### src/rtl/ps2_keyboard_tx.sv
// rtl/ps2_keyboard_tx.sv - device-side PS/2 keyboard emulator: ASCII in, set-2 make/F0/break frames out.
// Optional PS2TX_BYTE_TAP_EN adds tap_data/tap_flag reporting each byte as its stop bit completes.
module ps2_keyboard_tx #(
  parameter int CLK_DIV    = 50,
  parameter int GAP_CYCLES = 200
) (
  input  logic       clk,
  input  logic       rst_n,
  input  logic [7:0] ascii_in,
  input  logic       ascii_valid,
  output logic       ascii_ready,
  output logic       ps2_clk,
  output logic       ps2_data,
  output logic       busy,
`ifdef PS2TX_BYTE_TAP_EN
  output logic [7:0] tap_data,
  output logic       tap_flag,
`endif
  output logic       unsupported
);

  localparam int MAXC = (CLK_DIV > GAP_CYCLES) ? CLK_DIV : GAP_CYCLES;
  localparam int CW   = $clog2(MAXC + 1);
  localparam logic [CW-1:0] HALF_LAST = CW'(CLK_DIV - 1);
  localparam logic [CW-1:0] GAP_LAST  = CW'(GAP_CYCLES - 1);

  typedef enum logic [2:0] {S_IDLE, S_LOAD, S_BIT_HI, S_BIT_LO, S_GAP} state_t;

  state_t          r_state;
  state_t          w_next;
  logic [CW-1:0]   r_cnt;
  logic [3:0]      r_idx;
  logic [10:0]     r_frame;
  logic [7:0]      r_code;
  logic            r_shift;
  logic [2:0]      r_bidx;
  logic            r_unsupported;
  logic [9:0]      w_map;
  logic [7:0]      w_byte;
  logic            w_accept;
  logic            w_half_done;
  logic            w_gap_done;
  logic            w_last_byte;

  // Result is {mapped, shifted, set-2 code}; uppercase folds onto lowercase codes.
  function automatic logic [9:0] map_ascii(input logic [7:0] c);
    logic [7:0] lc;
    logic       sh;
    map_ascii = '0;
    sh = (c >= 8'h41) && (c <= 8'h5A);
    lc = sh ? (c | 8'h20) : c;
    case (lc)
      8'h30: map_ascii = {2'b10, 8'h45};
      8'h31: map_ascii = {2'b10, 8'h16};
      8'h32: map_ascii = {2'b10, 8'h1E};
      8'h33: map_ascii = {2'b10, 8'h26};
      8'h34: map_ascii = {2'b10, 8'h25};
      8'h35: map_ascii = {2'b10, 8'h2E};
      8'h36: map_ascii = {2'b10, 8'h36};
      8'h37: map_ascii = {2'b10, 8'h3D};
      8'h38: map_ascii = {2'b10, 8'h3E};
      8'h39: map_ascii = {2'b10, 8'h46};
      8'h61: map_ascii = {2'b10, 8'h1C};
      8'h62: map_ascii = {2'b10, 8'h32};
      8'h63: map_ascii = {2'b10, 8'h21};
      8'h64: map_ascii = {2'b10, 8'h23};
      8'h65: map_ascii = {2'b10, 8'h24};
      8'h66: map_ascii = {2'b10, 8'h2B};
      8'h67: map_ascii = {2'b10, 8'h34};
      8'h68: map_ascii = {2'b10, 8'h33};
      8'h69: map_ascii = {2'b10, 8'h43};
      8'h6A: map_ascii = {2'b10, 8'h3B};
      8'h6B: map_ascii = {2'b10, 8'h42};
      8'h6C: map_ascii = {2'b10, 8'h4B};
      8'h6D: map_ascii = {2'b10, 8'h3A};
      8'h6E: map_ascii = {2'b10, 8'h31};
      8'h6F: map_ascii = {2'b10, 8'h44};
      8'h70: map_ascii = {2'b10, 8'h4D};
      8'h71: map_ascii = {2'b10, 8'h15};
      8'h72: map_ascii = {2'b10, 8'h2D};
      8'h73: map_ascii = {2'b10, 8'h1B};
      8'h74: map_ascii = {2'b10, 8'h2C};
      8'h75: map_ascii = {2'b10, 8'h3C};
      8'h76: map_ascii = {2'b10, 8'h2A};
      8'h77: map_ascii = {2'b10, 8'h1D};
      8'h78: map_ascii = {2'b10, 8'h22};
      8'h79: map_ascii = {2'b10, 8'h35};
      8'h7A: map_ascii = {2'b10, 8'h1A};
      default: map_ascii = '0;
    endcase
    if (map_ascii[9]) map_ascii[8] = sh;
  endfunction

  function automatic logic [7:0] seq_byte(input logic [2:0] i, input logic sh, input logic [7:0] code);
    if (sh) begin
      case (i)
        3'd0:    seq_byte = 8'h12;
        3'd1:    seq_byte = code;
        3'd2:    seq_byte = 8'hF0;
        3'd3:    seq_byte = code;
        3'd4:    seq_byte = 8'hF0;
        default: seq_byte = 8'h12;
      endcase
    end else begin
      seq_byte = (i == 3'd1) ? 8'hF0 : code;
    end
  endfunction

  assign w_map       = map_ascii(ascii_in);
  assign w_byte      = seq_byte(r_bidx, r_shift, r_code);
  assign w_accept    = (r_state == S_IDLE) && ascii_valid;
  assign w_half_done = (r_cnt == HALF_LAST);
  assign w_gap_done  = (r_cnt == GAP_LAST);
  assign w_last_byte = (r_bidx == (r_shift ? 3'd5 : 3'd2));

  always_comb begin
    w_next = r_state;
    case (r_state)
      S_IDLE:   if (w_accept && w_map[9]) w_next = S_LOAD;
      S_LOAD:   w_next = S_BIT_HI;
      S_BIT_HI: if (w_half_done) w_next = S_BIT_LO;
      S_BIT_LO: if (w_half_done) w_next = (r_idx == 4'd10) ? S_GAP : S_BIT_HI;
      S_GAP:    if (w_gap_done) w_next = w_last_byte ? S_IDLE : S_LOAD;
      default:  w_next = S_IDLE;
    endcase
  end

  always_ff @(posedge clk or negedge rst_n) begin
    if (!rst_n) begin
      r_state       <= S_IDLE;
      r_cnt         <= '0;
      r_idx         <= '0;
      r_frame       <= '1;
      r_code        <= '0;
      r_shift       <= 1'b0;
      r_bidx        <= '0;
      r_unsupported <= 1'b0;
    end else begin
      r_state       <= w_next;
      r_unsupported <= w_accept && !w_map[9];
      // Counter restarts on every state entry, so it never wraps inside a state.
      if (w_next != r_state) r_cnt <= '0;
      else if (r_state != S_IDLE) r_cnt <= r_cnt + 1'b1;
      if (w_accept && w_map[9]) begin
        r_code  <= w_map[7:0];
        r_shift <= w_map[8];
        r_bidx  <= '0;
      end
      if (r_state == S_LOAD) begin
        r_frame <= {1'b1, ~^w_byte, w_byte, 1'b0};
        r_idx   <= '0;
      end
      if (r_state == S_BIT_LO && w_half_done && r_idx != 4'd10) r_idx <= r_idx + 1'b1;
      if (r_state == S_GAP && w_gap_done && !w_last_byte) r_bidx <= r_bidx + 1'b1;
    end
  end

  assign ascii_ready = (r_state == S_IDLE);
  assign busy        = (r_state != S_IDLE);
  assign unsupported = r_unsupported;
  assign ps2_clk     = (r_state != S_BIT_LO);
  assign ps2_data    = (r_state == S_BIT_HI || r_state == S_BIT_LO) ? r_frame[r_idx] : 1'b1;

`ifdef PS2TX_BYTE_TAP_EN
  logic [7:0] r_tap_data;
  logic       r_tap_flag;

  always_ff @(posedge clk or negedge rst_n) begin
    if (!rst_n) begin
      r_tap_data <= '0;
      r_tap_flag <= 1'b0;
    end else begin
      r_tap_flag <= (r_state == S_BIT_LO) && w_half_done && (r_idx == 4'd10);
      if ((r_state == S_BIT_LO) && w_half_done && (r_idx == 4'd10)) r_tap_data <= r_frame[8:1];
    end
  end

  assign tap_data = r_tap_data;
  assign tap_flag = r_tap_flag;
`endif

endmodule

### config.mk
export PLATFORM = asap7
export DESIGN_NAME = ps2_keyboard_tx
export DESIGN_NICKNAME = d
export VERILOG_FILES = /design/src/rtl/ps2_keyboard_tx.sv
export SDC_FILE = /design/constraint.sdc
export NUM_CORES = 1
export LEC_CHECK = 0
export ABC_AREA = 1
export BUFFER_PORTS_ARGS = -buffer_cell BUFx2_ASAP7_75t_R
export CAP_MARGIN = 20
export CORE_MARGIN = 1.2
export CORE_UTILIZATION = 45
export CORNER = BC
export CTS_CLUSTER_DIAMETER = 50
export CTS_CLUSTER_SIZE = 16
export DETAILED_ROUTE_END_ITERATION = 8
export GPL_TIMING_DRIVEN = 0
export PLACE_DENSITY = 0.72
export REMOVE_ABC_BUFFERS = 1
export SETUP_SLACK_MARGIN = 5.0
export SLEW_MARGIN = 5
export SYNTH_ARGS = -nofsm -noshare
export SYNTH_HDL_FRONTEND = slang
export SYNTH_SLANG_ARGS = --single-unit
### constraint.sdc
# times in ps, capacitances in fF
create_clock -name clk -period 250 [get_ports clk]
set_input_delay 37.5 -clock clk [delete_from_list [all_inputs] [get_ports clk]]
set_output_delay 37.5 -clock clk [all_outputs]
set_load 0.5 [all_outputs]
### asap7_excerpts/config.mk
# Excerpt of asap7/config.mk
# The design's config.mk overrides what is set with ?=.
export DONT_USE_CELLS          = *x1p*_ASAP7* *xp*_ASAP7*
export DONT_USE_CELLS          += SDF* ICG*
export PLACE_DENSITY ?= 0.60
export MIN_ROUTING_LAYER       ?= M2
export MIN_CLK_ROUTING_LAYER   ?= M4
export MAX_ROUTING_LAYER       ?= M7
### asap7_excerpts/tech.lef
# Excerpt of asap7/lef/asap7_tech_1x_201209.lef
LAYER M1
  TYPE ROUTING ;
  DIRECTION VERTICAL ;
  PITCH 0.036 ;
  WIDTH 0.018 ;
END M1
LAYER M2
  TYPE ROUTING ;
  DIRECTION HORIZONTAL ;
  WIDTH 0.018 ;
  PITCH 0.045 0.036 ;
END M2
LAYER M3
  TYPE ROUTING ;
  DIRECTION VERTICAL ;
  PITCH 0.036 ;
  WIDTH 0.018 ;
END M3
LAYER M4
  TYPE ROUTING ;
  DIRECTION HORIZONTAL ;
  PITCH 0.048 ;
  WIDTH 0.024 ;
END M4
LAYER M5
  TYPE ROUTING ;
  DIRECTION VERTICAL ;
  PITCH 0.048 ;
  WIDTH 0.024 ;
END M5
LAYER M6
  TYPE ROUTING ;
  DIRECTION HORIZONTAL ;
  PITCH 0.064 ;
  WIDTH 0.032 ;
END M6
LAYER M7
  TYPE ROUTING ;
  DIRECTION VERTICAL ;
  PITCH 0.064 ;
  WIDTH 0.032 ;
  TYPE ROUTING ;
  DIRECTION VERTICAL ;
END M7
# Excerpt of asap7/lef/asap7sc7p5t_28_R_1x_220121a.lef
SITE asap7sc7p5t
  CLASS CORE ;
  SIZE 0.054 BY 0.270 ;
END asap7sc7p5t
### asap7_excerpts/setRC.tcl
# Excerpt of asap7/setRC.tcl
# kohm/um and fF/um, for estimates until the routed wires are extracted.
set_layer_rc -layer M2 -resistance 4.62311E-02 -capacitance 1.84542E-01
set_layer_rc -layer M3 -resistance 3.63251E-02 -capacitance 1.53955E-01
set_layer_rc -layer M4 -resistance 2.03083E-02 -capacitance 1.89434E-01
set_layer_rc -layer M5 -resistance 1.93005E-02 -capacitance 1.71593E-01
set_layer_rc -layer M6 -resistance 1.18619E-02 -capacitance 1.76146E-01
set_layer_rc -layer M7 -resistance 1.25311E-02 -capacitance 1.47030E-01
set_wire_rc -signal -resistance 3.23151E-02 -capacitance 1.73323E-01
set_wire_rc -clock -resistance 5.13971E-02 -capacitance 1.44549E-01
### asap7_excerpts/cells.lib
/* An excerpt, not the whole library; the values are those that the flow read. Cells: for some kinds
   of gate, the type with the most total area after synthesis (run 1). It also covers part of the
   worst setup path after layout (run 1). Some of that path's arcs have their delay table, with only
   the index points near the path's slews and loads. Of an arc's conditions, only those that set its
   delay on the path are kept. The other tables are samples, cut to their first index points. All
   files have the units and conditions of the first. Other cells, attributes and tables are omitted.
   */
/* asap7/lib/NLDM/asap7sc7p5t_AO_RVT_FF_nldm_211120.lib.gz */
library (asap7sc7p5t_AO_RVT_FF_nldm_211120) {
  delay_model : table_lookup;
  capacitive_load_unit (1,ff);
  leakage_power_unit : "1pW";
  time_unit : "1ps";
  voltage_unit : "1V";
  nom_temperature : 0;
  nom_voltage : 0.77;
  operating_conditions (PVT_0P77V_0C) {
    process : 1;
    temperature : 0;
    voltage : 0.77;
  }
  lu_table_template (delay_template_7x7_x1) {
    variable_1 : input_net_transition;
    variable_2 : total_output_net_capacitance;
  }
  cell (AO21x1_ASAP7_75t_R) {
    area : 0.08748;
    pin (Y) {
      direction : output;
      function : "(A1 * A2) + (B)";
      timing () {
        related_pin : "B";
        timing_sense : positive_unate;
        timing_type : combinational;
        when : "(!A1 * A2)";
        cell_fall (delay_template_7x7_x1) {
          index_1 ("5, 10, 20");
          index_2 ("0.72, 1.44");
          values ( \
            "14.9859, 17.1689", \
            "16.1007, 18.2854", \
            "18.1893, 20.3957" \
          );
        }
      }
    }
    pin (A1) {
      direction : input;
      capacitance : 0.620008;
      rise_capacitance : 0.620008;
      fall_capacitance : 0.611597;
    }
    pin (A2) {
      direction : input;
      capacitance : 0.634173;
      rise_capacitance : 0.634173;
      fall_capacitance : 0.634001;
    }
    pin (B) {
      direction : input;
      capacitance : 0.634463;
      rise_capacitance : 0.626818;
      fall_capacitance : 0.634463;
    }
  }
}
/* asap7/lib/NLDM/asap7sc7p5t_INVBUF_RVT_FF_nldm_220122.lib.gz */
library (asap7sc7p5t_INVBUF_RVT_FF_nldm_211120) {
  lu_table_template (delay_template_7x7_x1) {
    variable_1 : input_net_transition;
    variable_2 : total_output_net_capacitance;
  }
  cell (BUFx3_ASAP7_75t_R) {
    area : 0.08748;
    pin (Y) {
      direction : output;
      function : "A";
      timing () {
        related_pin : "A";
        timing_sense : positive_unate;
        timing_type : combinational;
        cell_rise (delay_template_7x7_x1) {
          index_1 ("10, 20");
          index_2 ("1.44, 2.88");
          values ( \
            "13.1278, 14.7776", \
            "15.8255, 17.495" \
          );
        }
      }
    }
    pin (A) {
      direction : input;
      capacitance : 0.693513;
      rise_capacitance : 0.693366;
      fall_capacitance : 0.693513;
    }
  }
  cell (INVx1_ASAP7_75t_R) {
    area : 0.04374;
    pin (Y) {
      direction : output;
      function : "!A";
      timing () {
        related_pin : "A";
        timing_sense : negative_unate;
        timing_type : combinational;
        cell_fall (delay_template_7x7_x1) {
          index_1 ("20, 40, 80, 160");
          index_2 ("0.72, 1.44, 2.88");
          values ( \
            "7.4414, 10.1602, 14.3589", \
            "9.35102, 13.0167, 18.6943", \
            "11.6061, 16.525, 24.021", \
            "14.0438, 20.6049, 30.6629" \
          );
        }
      }
    }
    pin (A) {
      direction : input;
      capacitance : 0.683716;
      rise_capacitance : 0.683678;
      fall_capacitance : 0.683716;
    }
  }
}
/* asap7/lib/NLDM/asap7sc7p5t_SIMPLE_RVT_FF_nldm_211120.lib.gz */
library (asap7sc7p5t_SIMPLE_RVT_FF_nldm_250407) {
  cell (NAND2x1_ASAP7_75t_R) {
    area : 0.08748;
    cell_leakage_power : 73.0228;
    leakage_power () {
      value : 73.0228;
    }
    pin (Y) {
      direction : output;
      function : "(!A) + (!B)";
    }
    pin (A) {
      direction : input;
      capacitance : 1.07898;
      rise_capacitance : 1.07898;
      fall_capacitance : 1.04531;
    }
    pin (B) {
      direction : input;
      capacitance : 1.08055;
      rise_capacitance : 1.07894;
      fall_capacitance : 1.08055;
    }
  }
  cell (NOR2x1_ASAP7_75t_R) {
    area : 0.08748;
    cell_leakage_power : 45.8729;
    leakage_power () {
      value : 45.8729;
    }
    pin (Y) {
      direction : output;
      function : "(!A * !B)";
    }
    pin (A) {
      direction : input;
      capacitance : 1.08944;
      rise_capacitance : 1.05275;
      fall_capacitance : 1.08944;
    }
    pin (B) {
      direction : input;
      capacitance : 1.10419;
      rise_capacitance : 1.10419;
      fall_capacitance : 1.10223;
    }
  }
}
/* asap7/lib/NLDM/asap7sc7p5t_SEQ_RVT_FF_nldm_220123.lib */
library (asap7sc7p5t_SEQ_RVT_FF_nldm_220123) {
  lu_table_template (delay_template_7x7) {
    variable_1 : input_net_transition;
    variable_2 : total_output_net_capacitance;
  }
  power_lut_template (passive_power_template_7x1) {
    variable_1 : input_transition_time;
  }
  cell (DFFASRHQNx1_ASAP7_75t_R) {
    area : 0.37908;
    leakage_power () {
      value : 190.671;
    }
    pin (QN) {
      direction : output;
      function : "IQN";
      timing () {
        related_pin : "CLK";
        timing_sense : non_unate;
        timing_type : rising_edge;
        cell_rise (delay_template_7x7) {
          index_1 ("20, 40");
          index_2 ("2.88, 5.76");
          values ( \
            "50.5411, 60.2201", \
            "54.4694, 64.1477" \
          );
        }
      }
    }
    pin (CLK) {
      direction : input;
      capacitance : 0.503152;
      rise_capacitance : 0.503152;
      fall_capacitance : 0.502958;
      internal_power () {
        when : "(!D * !RESETN * !SETN * !QN)";
        rise_power (passive_power_template_7x1) {
          index_1 ("5, 10, 20");
          values ( \
            "0.3345, 0.32966, 0.324972" \
          );
        }
      }
    }
    pin (D) {
      direction : input;
      capacitance : 0.623429;
      rise_capacitance : 0.623429;
      fall_capacitance : 0.620511;
    }
    pin (RESETN) {
      direction : input;
      capacitance : 0.802909;
      rise_capacitance : 0.802909;
      fall_capacitance : 0.800303;
    }
    pin (SETN) {
      direction : input;
      capacitance : 1.16446;
      rise_capacitance : 1.16211;
      fall_capacitance : 1.16446;
    }
    ff (IQN,IQNN) {
      clear : "!SETN";
      clocked_on : "CLK";
      next_state : "!D";
      preset : "!RESETN";
    }
  }
}
# Yosys cells after proc, flatten, opt, wreduce, memory -nomap -nowiden

Memories as Yosys holds them, arrays and structs flattened.
Cells that the tools add are included.
Widths: inputs -> output; s select.

Flip-flop bits (word level): 38
Bits in read-only memories: 1024
Output and inout bits: 5
Memories kept: 1

Memory list:

| memory           | words | width | read ports | clocked after memory_dff | write ports | RTL line | source |
|---|---|---|---|---|---|---|---|
| (name not given) | 128   | 8     | 1          | 0                        | 0           | 52       | `case (lc)` |

Add/subtract/negate cells: 3
Order comparisons: 3
Equality and inequality tests: 15
Mux-type cells: 23
Reduce and logical (&&, ||, !) cells: 19

Operators with widths:

| kind                | count |
|---|---|
| $mux 8              | 4 |
| $mux 3              | 8 |
| $pmux 8 s2          | 1 |
| $pmux 3 s5          | 1 |
| $eq 3x2->1 const B  | 4 |
| $mux 10             | 1 |
| $add 8x1->8 const B | 1 |
| $eq 8x6->1 const B  | 1 |
| $eq 8x8->1 const B  | 1 |
| $ge 8x7->1 const B  | 1 |
| $le 8x7->1 const B  | 1 |
| $logic_and 1x1->1   | 8 |
| $mux 4              | 2 |
| $reduce_xnor 8->1   | 1 |
| $eq 3x1->1 const B  | 2 |
| $eq 3x3->1 const B  | 2 |
| $mux 6              | 1 |
| $reduce_bool 2->1   | 3 |
| $lt 4x5->1 const B  | 1 |
| $add 4x1->4 const B | 1 |
| $bmux 1 s4          | 1 |
| $eq 4x4->1 const B  | 1 |
| $mux 1              | 4 |
| $ne 4x4->1 const B  | 1 |
| other kinds (9)     | 11 |

# Longest topological paths before layout

Gate-level depths: netlist (run 1).
An unclocked memory read counts as a cell.

Depth in word-level cells: 10
Depth in mapped cells: 11
Depth with buffers taken out: 10

# Worst setup path before layout (run 1)

Ideal clock, no wire load.

Path kind: register to register
Start: register r_cnt[0]
End: register r_cnt[0]
Data arrival time: 193.8 ps
Path slack: 40.6 ps
Stages on the path, launching flop included: 10
Buffers on the path: 1
Cell sequence: DFFASRHQNx1 > NOR2x1 > AND2x2 > AND3x1 > NAND3x1 > NAND2x1 > AOI21x1 > AOI21x1 > BUFx6f > NOR3x1

Cells in the longest elaborated chain, start to end: 5
Elaborated cells between the ends (all ways): 11
Classes of those cells: 1 x add/sub; 3 x eq/ne; 6 x mux; 1 x reduce/logical

Ends and longest elaborated chain:

| item                                               | RTL line      | source |
|---|---|---|
| from (decl)                                        | 31            | `logic [CW-1:0] r_cnt;` |
| from (signal assigned)                             | 143           | `else if (r_state != S_IDLE) r_cnt <= r_cnt + 1'b1;` |
| $eq 8x8->1 / $eq 8x6->1 (equally long branches)    | 113, 112      |  |
| $mux 3 (on tied branches)                          | 123, 121, 122 |  |
| $pmux 3 s5                                         | 118           | `case (r_state)` |
| $ne 3x3->1                                         | 142           | `if (w_next != r_state) r_cnt <= '0;` |
| $mux 8 / $reduce_bool 2->1 (equally long branches) | n/a           |  |

Several ways; a longest one is shown, not always the timed one. The select of a mux whose other input is x is not followed.
A chain may end at the register's enable or synchronous reset.

# Worst setup path in the final report (run 1)

Start: register r_idx[1]
End: output ps2_data

Cells in the longest elaborated chain, start to end: 3

Ends and longest elaborated chain:

| item                         | RTL line | source |
|---|---|---|
| from (decl)                  | 32       | `logic [3:0] r_idx;` |
| from (signal assigned)       | 153      | `if (r_state == S_BIT_LO && w_half_done && r_idx != 4'd10) r_idx <= r_idx + 1'b1;` |
| $bmux 1 s4                   | 162      | `assign ps2_data = (r_state == S_BIT_HI \|\| r_state == S_BIT_LO) ? r_frame[r_idx] : 1'b1;` |
| $mux 1 (implied by the code) | 162      |  |
| $mux 1                       | 162      |  |
| to (decl)                    | 13       | `output logic ps2_data,` |

Every way passes these cells. The select of a mux whose other input is x is not followed.

# Cells and area after synthesis (run 1), for the excerpt's cell types

Instances and area:

| library cell     | count | area of all instances (µm²) |
|---|---|---|
| DFFASRHQNx1      | 37    | 14.026 |
| NOR2x1           | 39    | 3.412 |
| NAND2x1          | 38    | 3.324 |
| AO21x1           | 32    | 2.799 |
| INVx1            | 43    | 1.881 |
| BUFx3            | 2     | 0.175 |
| other types (36) | 167   | 21.141 |
| all cells        | 358   | 46.758 |

# Worst setup path after layout (run 1), arc by arc

Extracted parasitics: loads include the wires, and delays are computed at the effective capacitance, not at the whole load.

Path kind: register to output
Launch clock arrival: 38.2 ps

Arc by arc:

| library cell | arc       | edge in and out | wire delay to the input (ps) | input slew (ps) | fanout | load capacitance (fF) | cell delay (ps) |
|---|---|---|---|---|---|---|---|
| DFFASRHQNx1  | CLK to QN | rise to rise    | 0.0                          | 24.3            | 5      | 5.38                  | 59.4 |
| INVx1        | A to Y    | rise to fall    | 0.7                          | 43.1            | 2      | 1.46                  | 13.3 |
| AO21x1       | B to Y    | fall to fall    | 0.1                          | 16.8            | 1      | 0.81                  | 17.8 |
| AO21x1       | B to Y    | fall to fall    | 0.1                          | 7.8             | 1      | 1.17                  | 16.9 |
| OA221x2      | C to Y    | fall to fall    | 0.1                          | 9.7             | 1      | 0.80                  | 18.0 |
| AO21x1       | A1 to Y   | fall to fall    | 0.1                          | 8.4             | 1      | 1.11                  | 16.4 |
| OAI21x1      | A2 to Y   | fall to rise    | 0.1                          | 9.8             | 1      | 0.72                  | 8.7 |
| BUFx3        | A to Y    | rise to rise    | 0.1                          | 11.0            | 1      | 0.63                  | 12.5 |

Data arrival time: 202.5 ps
Data required time: 212.5 ps
Path slack: 10.0 ps

==> results.md, run 1 <==
- CP startpoint: r_idx[1]$_DFFE_PN0P_
- Clock buffer depth: 2
- Vias in the first global route: 2816
- Fill cell count: 523
- Sequential fraction of the synthesis area: 30.0%
- Critical R2R Launch: r_state[0]$_DFF_PN0_
- Period utilisation layout: 96.0%
- Worst reg2reg path depth: 6
- DRT Pass-1 Iters: 2
- CP delay by family, top: compound AO/OA/AOI/OAI gates
- Starting density of the core: 46.4%
- Share of cells above drive strength 1: 23.3%
- Std cell rows: 37
- Hold Fails Final Rpt: 0
- Most frequent cells after synthesis: INVx1, NOR2x1, NAND2x1
- Leakage: 26.6 nW
- Min-delay worst type: primary input to asynchronous set/reset pin
- RSZ-0062 raised after global routing: yes
- Syn-to-layout area delta: 8.58%
- Top-count cell post-synth: INVx1
- Clk Latency, worst-skew pair: 39 ps
- Detail Placement HPWL: 580 microns
- Status: completed
- Gr ovfl total: 0
- Final slew viol count: 0
- Period minus WS final: 240 ps
- Worst path most repeated cell: AO21x1
- Yosys warns: 1
- Total Routed Length: 722 microns
- Post-synthesis xor/xnor area fraction: 5.18%
- CP max stage delay: 59 ps
- Avg Vias per Cell: 6.15
- Largest family of logic cells by synthesized area: simple AND/OR/NAND/NOR gates
- CTS sink cnt: 37
- DRT iter0 DRCs: 47
- Pwr Total: 1.26 mW
- R2r setup slk: 14 ps
- Post-synthesis adder-cell area fraction: 0%
- Area contributors post-synth: DFFASRHQNx1, NOR2x1, NAND2x1
- Critical Path AT: 203 ps
- Critical path startpoint category: flop
- WP data required: 213 ps
- CTS buffer count: 5
- Clk root buf: BUFx2
- Post-layout net count: 417
- Worst-path clk slew: 24 ps
- CTS tree: built
- Wire per inst: 1.50 microns
- Distinct cells, synth: 42
- Post-Syn Instances: 358
- Async SR Flop Fraction: 100%
- Core box area: 101 sq um
- Simple logic cell fraction of the synthesized area: 30.8%
- Setup_tns: 0 ps
- DIE AREA: 159 sq um
- Vias after detailed routing: 2959
- Stages on the worst setup path: 7
- # IOs: 16
- Area leader, netlist: DFFASRHQNx1
- CP Capture Point: ps2_data
- Slew HR: 58.8%
- N_diodes: 0
- Peak VDD IR: 7300 uV
- H-tree depth: 2
- GPL Wtd Cong: 0.545
- Total global routing track utilization: 5.67%
- Main synth FF type: DFFASRHQNx1
- Post-synth top area share: 30.0%
- P per Cell Area: 24700 nW/um^2
- Post-Syn Area: 46.8 sq um
- CP cell instances: INVx1, AO21x1, AO21x1, OA221x2, AO21x1, OAI21x1, BUFx3
- Critical Path Sink Type: primary output
- Compound-Gate Fraction of Synth Area: 23.2%
- IO buf count: 15
- Die H: 12.6 microns
- CP Max Fanout: 5
- First-pass GRT wire length: 1.25 mm
- Worst slew pin tran: 132 ps
- Clock Skews: 3.77 ps
- Final cell count without fillers: 481
- Hold buffer count at cts: 0
- Mean Syn Cell Area: 0.131 sq um
- Setup CP Type: flop to primary output
- Slowest CP cell: DFFASRHQNx1
- Largest net degree at the start of global routing: 38
- Hold_ws: 18.1 ps
- Synth Register Bits: 37
- R2R Path End: r_idx[0]$_DFFE_PN0P_
- Setup violations, final: 0
- DRC: 0
- Worst path bufs/invs: 2
- Max Clock Freq: 4170 MHz
- Post-Place Cells: 467
- Die Span X: 12.6 microns
- Max cap viols: 0
- Antenna-violating nets left: 0
## worst register-to-register path, stage delays in order (launching register included)
cell and delay (ps):
DFFASRHQNx1 60, INVx1 21, AND3x1 54, INVx2 36
NAND2x1 34, NOR2x1 12, AO21x1 17
## power breakdown
part / leakage (nW) / switching (mW) / internal (mW)
registers: 4.07 / 0.0889 / 0.292
logic: 21.8 / 0.375 / 0.336
clock network: 0.750 / 0.0735 / 0.0897
total: 26.6 / 0.538 / 0.719
## repair_timing
| item | in CTS | in global routing |
|---|---|---|
| setup endpoints to repair | 10 | 9 |
| setup buffers | 4 | 2 |
| hold endpoints to repair | 0 | 0 |
| pin swaps | 0 | 1 |
| gates resized for setup | 1 | 1 |
## cell families (layout without fill, tap and decap cells)
logic type      Yosys count  count (layout)
compound gates          100             100
other cells               1              37
xor+xnor                 15              15
buf+inv                  68              81
simple gates            137             137
flops                    37              37
## routing by layer
metal	global-route usage [%]	up-vias	routed length, microns
M1	-	1213	-
M2	13.1	1638	291
M3	11.9	92	377
M4	1.30	16	41
M5	1.14	0	11
M6	0	0	0
M7	0	-	0
## layout by cell type, fill, tap and decap left out, drive strengths merged, types with 18 or more instances in the layout
| master | netlist | layout |
|---|---|---|
| AO21 | 33 | 33 |
| OAI21 | 18 | 18 |
| TIEHI | 1 | 37 |
| NOR2 | 42 | 42 |
| INV | 52 | 52 |
| NAND2 | 43 | 43 |
| AOI21 | 24 | 24 |
| BUF | 16 | 29 |
| DFFASRHQN | 37 | 37 |
## stage by stage
step / util (%) / setup slack [ps] / instance area, sq um
6_report: 50.3 / 9.98 / 50.8
3_5_place_dp: 48.7 / -1.44 / 49.1
2_1_floorplan: - / 20.7 / 45.8
5_1_grt: 50.3 / 1.32 / 50.8
4_1_cts: 50.1 / 3.63 / 50.5
3_3_place_gp: 48.7 / 1.14 / 49.1
## worst min path at each step
| stage | cells past startpoint | endpoint | slack, ps |
|---|---|---|---|
| floorplan | 0 | r_frame[0]$_DFFE_PN1P_ | 12 |
| global placement | 1 | r_idx[3]$_DFFE_PN0P_ | 38 |
| detailed placement | 1 | r_idx[3]$_DFFE_PN0P_ | 38 |
| CTS | 1 | r_idx[2]$_DFFE_PN0P_ | 21 |
| global route | 1 | r_idx[2]$_DFFE_PN0P_ | 19 |
| finish | 1 | r_idx[1]$_DFFE_PN0P_ | 18 |
## sequential cells by signal, summed over array words and instances (netlist names)
name and flops:
r_idx 4, r_bidx 3, r_state 3, r_frame 10
r_shift 1, r_code 7, unsupported 1, r_cnt 8
## final cells by class
cell class                 count  area (sq um)  area share [%]
clock buffer                   8         0.948            1.87
multi-input combinational    252          27.8            54.8
tie                           37          1.62            3.19
tap                           74          2.16            4.25
sequential                    37          14.0            27.6
inverter                      52          2.51            4.94
timing repair buffer          21          1.69            3.33
Note: power is estimated with default switching activity, not from simulation.
==> run 2: changes to the inputs <==
Settings changed: CORE_ASPECT_RATIO set to 1.2, PLACE_DENSITY 0.72 to unset.
==> results.md, run 2 (synthesized netlist as in run 1, its figures left out) <==
- Status: completed (unchanged)
- Clock Skews: 2.76 ps (was 3.77 ps)
- Std cell rows: 40 (was 37)
- Vias in the first global route: 2859 (was 2816)
- Peak VDD IR: 6400 uV (was 7300 uV)
- Clock Power Share: 11.1% (was 13.0%)
- Switch share: 42.6% (was 42.8%)
- Period minus WS final: 242 ps (was 240 ps)
- CTS buffer count: 5 (unchanged)
- Gate power share: 59.9% (was 56.7%)
- First-pass GRT wire length: 1.29 mm (was 1.25 mm)
- Final Util: 51.8% (was 50.3%)
- Setup CP Type: flop to primary output (unchanged)
- Worst path most repeated cell: AO21x1 (unchanged)
- Fill cell count: 576 (was 523)
- Final slew viol count: 0 (unchanged)
- Total Routed Length: 761 microns (was 722 microns)
- RSZ-0062 raised after global routing: yes (unchanged)
- IO buf count: 15 (unchanged)
- N_diodes: 0 (unchanged)
- Die Span X: 11.7 microns (was 12.6 microns)
- CTS tree: built (unchanged)
- Die H: 13.6 microns (was 12.6 microns)
- Biggest register: r_frame (unchanged)
- Share of cells above drive strength 1: 25.5% (was 23.3%)
- Post-layout net count: 426 (was 417)
- GPL Wtd Cong: 0.538 (was 0.545)
- CP max stage delay: 50 ps (was 59 ps)
- DIE AREA: 159 sq um (about the same)
- Register share of total power: 28.9% (was 30.4%)
- R2r setup slk: 22 ps (was 14 ps)
- Period utilisation layout: 96.9% (was 96.0%)
- Biggest regs: r_frame: 10 flops, r_cnt: 8 flops, r_code: 7 flops (unchanged)
- Clk root buf: BUFx4 (was BUFx2)
- Worst reg2reg path depth: 9 (was 6)
- Leakage: 27.6 nW (was 26.6 nW)
- Min-delay worst type: primary input to asynchronous set/reset pin (unchanged)
- Max FFs per register: 10 (unchanged)
- Commonest non-fill, non-tap cell in the layout: INVx1 (unchanged)
- Vias after detailed routing: 2951 (was 2959)
- Slew HR: 59.4% (was 58.8%)
- Max Clock Freq: 4130 MHz (was 4170 MHz)
- DRT iter0 DRCs: 41 (was 47)
- Largest net degree at the start of global routing: 38 (unchanged)
- Critical Path AT: 205 ps (was 203 ps)
- Slowest CP cell: DFFASRHQNx1 (unchanged)
- Pwr Total: 1.26 mW (about the same)
- DRC: 0 (unchanged)
- Core box area: 99.7 sq um (was 101 sq um)
- Hold buffer count at cts: 0 (unchanged)
- # IOs: 16 (unchanged)
- Clk Latency, worst-skew pair: 42 ps (was 39 ps)
- Hold Fails Final Rpt: 0 (unchanged)
- P per Cell Area: 24400 nW/um^2 (was 24700 nW/um^2)
- Setup violations, final: 0 (unchanged)
- H-tree depth: 2 (unchanged)
- Critical path startpoint category: flop (unchanged)
- Sw power: 0.538 mW (about the same)
- Wire per inst: 1.54 microns (was 1.50 microns)
- Total global routing track utilization: 6.22% (was 5.67%)
- Clock buffer depth: 2 (unchanged)
- Max cap viols: 0 (unchanged)
- Critical Path Sink Type: primary output (unchanged)
- Detail Placement HPWL: 614 microns (was 580 microns)
- WP data required: 213 ps (about the same)
- DRT Pass-1 Iters: 2 (unchanged)
- Syn-to-layout area delta: 10.5% (was 8.58%)
- Avg Vias per Cell: 5.96 (was 6.15)
- Worst-path clk slew: 16 ps (was 24 ps)
- Most frequent cells in the layout: INVx1, NOR2x1, NAND2x1 (unchanged)
- CTS sink cnt: 37 (unchanged)
- Gr ovfl total: 0 (unchanged)
- CP cell instances: BUFx3, AO21x1, AO21x1, OA221x2, AO21x1, OAI21x1, BUFx3 (was INVx1, AO21x1, AO21x1, OA221x2, AO21x1, OAI21x1, BUFx3)
- Starting density of the core: 46.9% (was 46.4%)
- CP Max Fanout: 5 (unchanged)
- Worst slew pin tran: 130 ps (was 132 ps)
- Power Internal: 0.725 mW (was 0.719 mW)
- Antenna-violating nets left: 0 (unchanged)
-- run 2: per-stage QoR --
step / area [sq um] / instances / TNS (ps) / worst slack [ps] / hold WS, ps
floorplan: 45.8 / 378 / 0 / 20.7 / 11.7
global placement: 49.3 / 473 / -9.33 / -1.93 / 37.5
detailed placement: 49.3 / 473 / -11.4 / -3.56 / 38.8
CTS: 50.4 / 483 / 0 / 3.07 / 20.8
global route: 51.7 / 495 / -0.232 / -0.232 / 22.5
finish: 51.7 / 495 / 0 / 7.83 / 20.1
-- run 2: critical path, delay by kind of cell (launching register included) --
family                 cells  cell delay (ps)
AOI/OAI and AO/OA          5               77
buffers and inverters      2               35
DFF                        1               50
-- run 2: layer usage --
layer	global-route usage, %	vias up	wire [microns]
M7	0	-	0
M6	0	0	0
M5	1.75	0	16
M4	1.29	11	32
M3	14.8	81	439
M2	12.0	1629	272
M1	-	1230	-
-- run 2: area by class of cell --
type                       count  area (sq um)  share of cell area, %
tap                           80          2.33                   4.51
clock buffer                   7         0.758                   1.47
tie                           37          1.62                   3.13
multi-input combinational    252          27.9                   54.0
inverter                      52          2.52                   4.88
timing repair buffer          30          2.54                   4.91
sequential                    37          14.0                   27.1
-- run 2: what timing repair did --
item,in CTS,in global routing
pin swaps,0,2
endpoints found under the setup margin,9,9
setup buffers,3,12
gates resized for setup,1,4
-- run 2: path summary, 6_finish.rpt --
kind	startpoint	end
max	r_idx[0]$_DFFE_PN0P_	ps2_data
min	rst_n	r_idx[1]$_DFFE_PN0P_
max reg2reg	r_cnt[0]$_DFFE_PN0P_	r_cnt[1]$_DFFE_PN0P_
min reg2reg	r_idx[3]$_DFFE_PN0P_	r_idx[3]$_DFFE_PN0P_
max in group asynchronous	rst_n	r_frame[2]$_DFFE_PN1P_
min in group clk	ascii_in[7]	unsupported$_DFF_PN0_
-- run 2: power by group through the flow --
stage | Clock [mW] | Combinational [mW] | Sequential [mW]
2_1_floorplan | 0 | 0.627 | 0.379
3_3_place_gp | 0 | 0.693 | 0.391
3_5_place_dp | 0 | 0.697 | 0.391
4_1_cts | 0.144 | 0.709 | 0.381
5_1_grt | 0.150 | 0.794 | 0.372
6_report | 0.141 | 0.757 | 0.366
==> run 3: changes to the inputs <==
Settings changed: CORE_MARGIN 1.2 to 1.
==> results.md, run 3 (synthesized netlist as in run 1, its figures left out) <==
- Std cell rows: 41 (was 40)
- Setup CP Type: flop to primary output (unchanged)
- Detail Placement HPWL: 606 microns (was 614 microns)
- Hold Fails Final Rpt: 0 (unchanged)
- Post-layout net count: 425 (was 426)
- Clk Latency, worst-skew pair: 42 ps (about the same)
- Worst-path clk slew: 17 ps (was 16 ps)
- DRT iter0 DRCs: 42 (was 41)
- CTS tree: built (unchanged)
- Max FFs per register: 10 (unchanged)
- Commonest non-fill, non-tap cell in the layout: INVx1 (unchanged)
- DRT Pass-1 Iters: 3 (was 2)
- Antenna-violating nets left: 0 (unchanged)
- Peak VDD IR: 6480 uV (was 6400 uV)
- Largest net degree at the start of global routing: 38 (unchanged)
- Clock buffer depth: 2 (unchanged)
- CP cell instances: INVx1, AO21x1, AO21x1, OA221x2, AO21x1, OAI21x1, BUFx2 (was BUFx3, AO21x1, AO21x1, OA221x2, AO21x1, OAI21x1, BUFx3)
- Switch share: 42.0% (was 42.6%)
- DIE AREA: 149 sq um (was 159 sq um)
- CTS buffer count: 5 (unchanged)
- Die Span X: 11.3 microns (was 11.7 microns)
- IO buf count: 15 (unchanged)
- CTS sink cnt: 37 (unchanged)
- Total global routing track utilization: 6.91% (was 6.22%)
- Max Clock Freq: 4160 MHz (was 4130 MHz)
- Worst slew pin tran: 132 ps (was 130 ps)
- Total Routed Length: 780 microns (was 761 microns)
- RSZ-0062 raised after global routing: yes (unchanged)
- Setup violations, final: 0 (unchanged)
- Core box area: 102 sq um (was 99.7 sq um)
- Avg Vias per Cell: 6.00 (was 5.96)
- Power Internal: 0.749 mW (was 0.725 mW)
- Most frequent cells in the layout: INVx1, NOR2x1, NAND2x1 (unchanged)
- Biggest regs: r_frame: 10 flops, r_cnt: 8 flops, r_code: 7 flops (unchanged)
- GPL Wtd Cong: 0.497 (was 0.538)
- Sw power: 0.542 mW (was 0.538 mW)
- Syn-to-layout area delta: 10.8% (was 10.5%)
- Min-delay worst type: primary input to asynchronous set/reset pin (unchanged)
- Starting density of the core: 45.7% (was 46.9%)
- DRC: 0 (unchanged)
- Die H: 13.2 microns (was 13.6 microns)
- Leakage: 27.8 nW (was 27.6 nW)
- CP Max Fanout: 5 (unchanged)
- Setup_tns: 0 ps (unchanged)
- Dpl ws: -1.82 ps (was -3.56 ps)
- P per Cell Area: 24900 nW/um^2 (was 24400 nW/um^2)
- Vias after detailed routing: 2980 (was 2951)
- Biggest register: r_frame (unchanged)
- Slew HR: 58.9% (was 59.4%)
- Vias in the first global route: 2914 (was 2859)
- Gr ovfl total: 0 (unchanged)
- Critical Path AT: 203 ps (was 205 ps)
- Clk root buf: BUFx4 (unchanged)
- First-pass GRT wire length: 1.34 mm (was 1.29 mm)
- Period minus WS final: 240 ps (was 242 ps)
- Worst path most repeated cell: AO21x1 (unchanged)
- H-tree depth: 2 (unchanged)
- Critical Path Sink Type: primary output (unchanged)
- CP delay by family, top: compound AO/OA/AOI/OAI gates (unchanged)
- Status: completed (unchanged)
- WP data required: 213 ps (about the same)
- Clock Skews: 2.66 ps (was 2.76 ps)
- Period utilisation layout: 96.1% (was 96.9%)
- Slowest CP cell: DFFASRHQNx1 (unchanged)
- N_diodes: 0 (unchanged)
- CP max stage delay: 56 ps (was 50 ps)
- Share of cells above drive strength 1: 25.1% (was 25.5%)
- # IOs: 16 (unchanged)
- Gate power share: 57.4% (was 59.9%)
- Max cap viols: 0 (unchanged)
- Clock Power Share: 14.1% (was 11.1%)
- Final slew viol count: 0 (unchanged)
- Final worst setup slack: 9.82 ps (was 7.83 ps)
- Critical path startpoint category: flop (unchanged)
- Worst path bufs/invs: 2 (unchanged)
- Wire per inst: 1.57 microns (was 1.54 microns)
- Register share of total power: 28.5% (was 28.9%)
run 3: cell types whose count changed in the layout (fill, tap and decap cells not counted):
cell / before / now
BUFx6f: 2 / 1
NOR2x2: 4 / 3
BUFx3: 14 / 13
BUFx8: 1 / 0
INVx1: 42 / 43
NOR2x1: 38 / 39
BUFx2: 15 / 16
BUFx12: 0 / 2
INVx2: 7 / 6
run 3: area by class of cell:
type | count | area, sq um
fill | 582 | 50.4
multi-input combinational | 252 | 27.8
sequential | 37 | 14.0
inverter | 52 | 2.51
tap | 82 | 2.39
timing repair buffer | 29 | 2.38
tie | 37 | 1.62
clock buffer | 8 | 1.05
run 3: power groups by stage:
stage | registers, mW | logic [mW] | clock network [mW]
5_1_grt | 0.375 | 0.777 | 0.192
3_3_place_gp | 0.390 | 0.693 | 0
6_report | 0.368 | 0.740 | 0.182
2_1_floorplan | 0.379 | 0.627 | 0
4_1_cts | 0.376 | 0.713 | 0.185
3_5_place_dp | 0.390 | 0.697 | 0
run 3: metal layers:
layer | vias up | wire length (microns) | track usage, %
M1 | 1229 | - | -
M2 | 1678 | 278 | 13.7
M3 | 57 | 461 | 16.1
M4 | 16 | 26 | 1.52
M5 | 0 | 13 | 1.85
M6 | 0 | 0 | 0
M7 | - | 0 | 0
run 3: metrics by stage:
step	hold WS (ps)	utilization [%]	cells	power, mW	cell area [sq um]
final	17.2	50.7	497	1.29	51.8
after global routing	19.0	50.7	497	1.34	51.8
after CTS	18.4	49.7	486	1.27	50.8
after detailed placement	37.9	48.3	475	1.09	49.3
after global placement	37.6	48.3	475	1.08	49.3
after floorplan	11.7	-	378	1.01	45.8
run 3: path summary, 6_finish.rpt:
| kind | to | cells after the start | slack (ps) | start |
|---|---|---|---|---|
| worst min-delay path | r_cnt[5]$_DFFE_PN0P_ | 1 | 17 | rst_n |
| max in group asynchronous | r_frame[5]$_DFFE_PN1P_ | 1 | 177 | rst_n |
| min in group clk | unsupported$_DFF_PN0_ | 3 | 22 | ascii_in[7] |
| worst min register to register | r_idx[3]$_DFFE_PN0P_ | 1 | 38 | r_idx[3]$_DFFE_PN0P_ |
| worst max register to register | r_cnt[1]$_DFFE_PN0P_ | 9 | 19 | r_shift$_DFFE_PN0P_ |
| worst max-delay path | ps2_data | 7 | 10 | r_idx[1]$_DFFE_PN0P_ |
run 3: repair_timing:
action	CTS	global route
pin swaps	0	1
setup buffers	3	11
resized for setup	1	1
hold buffers	0	0
endpoints found under the setup margin	9	10
cloned	0	0
run 3: worst register-to-register path, stage by stage (launching register included):
cell,delay [ps]
DFFASRHQNx1,62
INVx2,25
NAND2x1,8
AO22x1,23
NAND3x1,27
NAND2x1,14
AOI21x1,15
AOI21x1,12
BUFx6f,19
NOR3x1,11
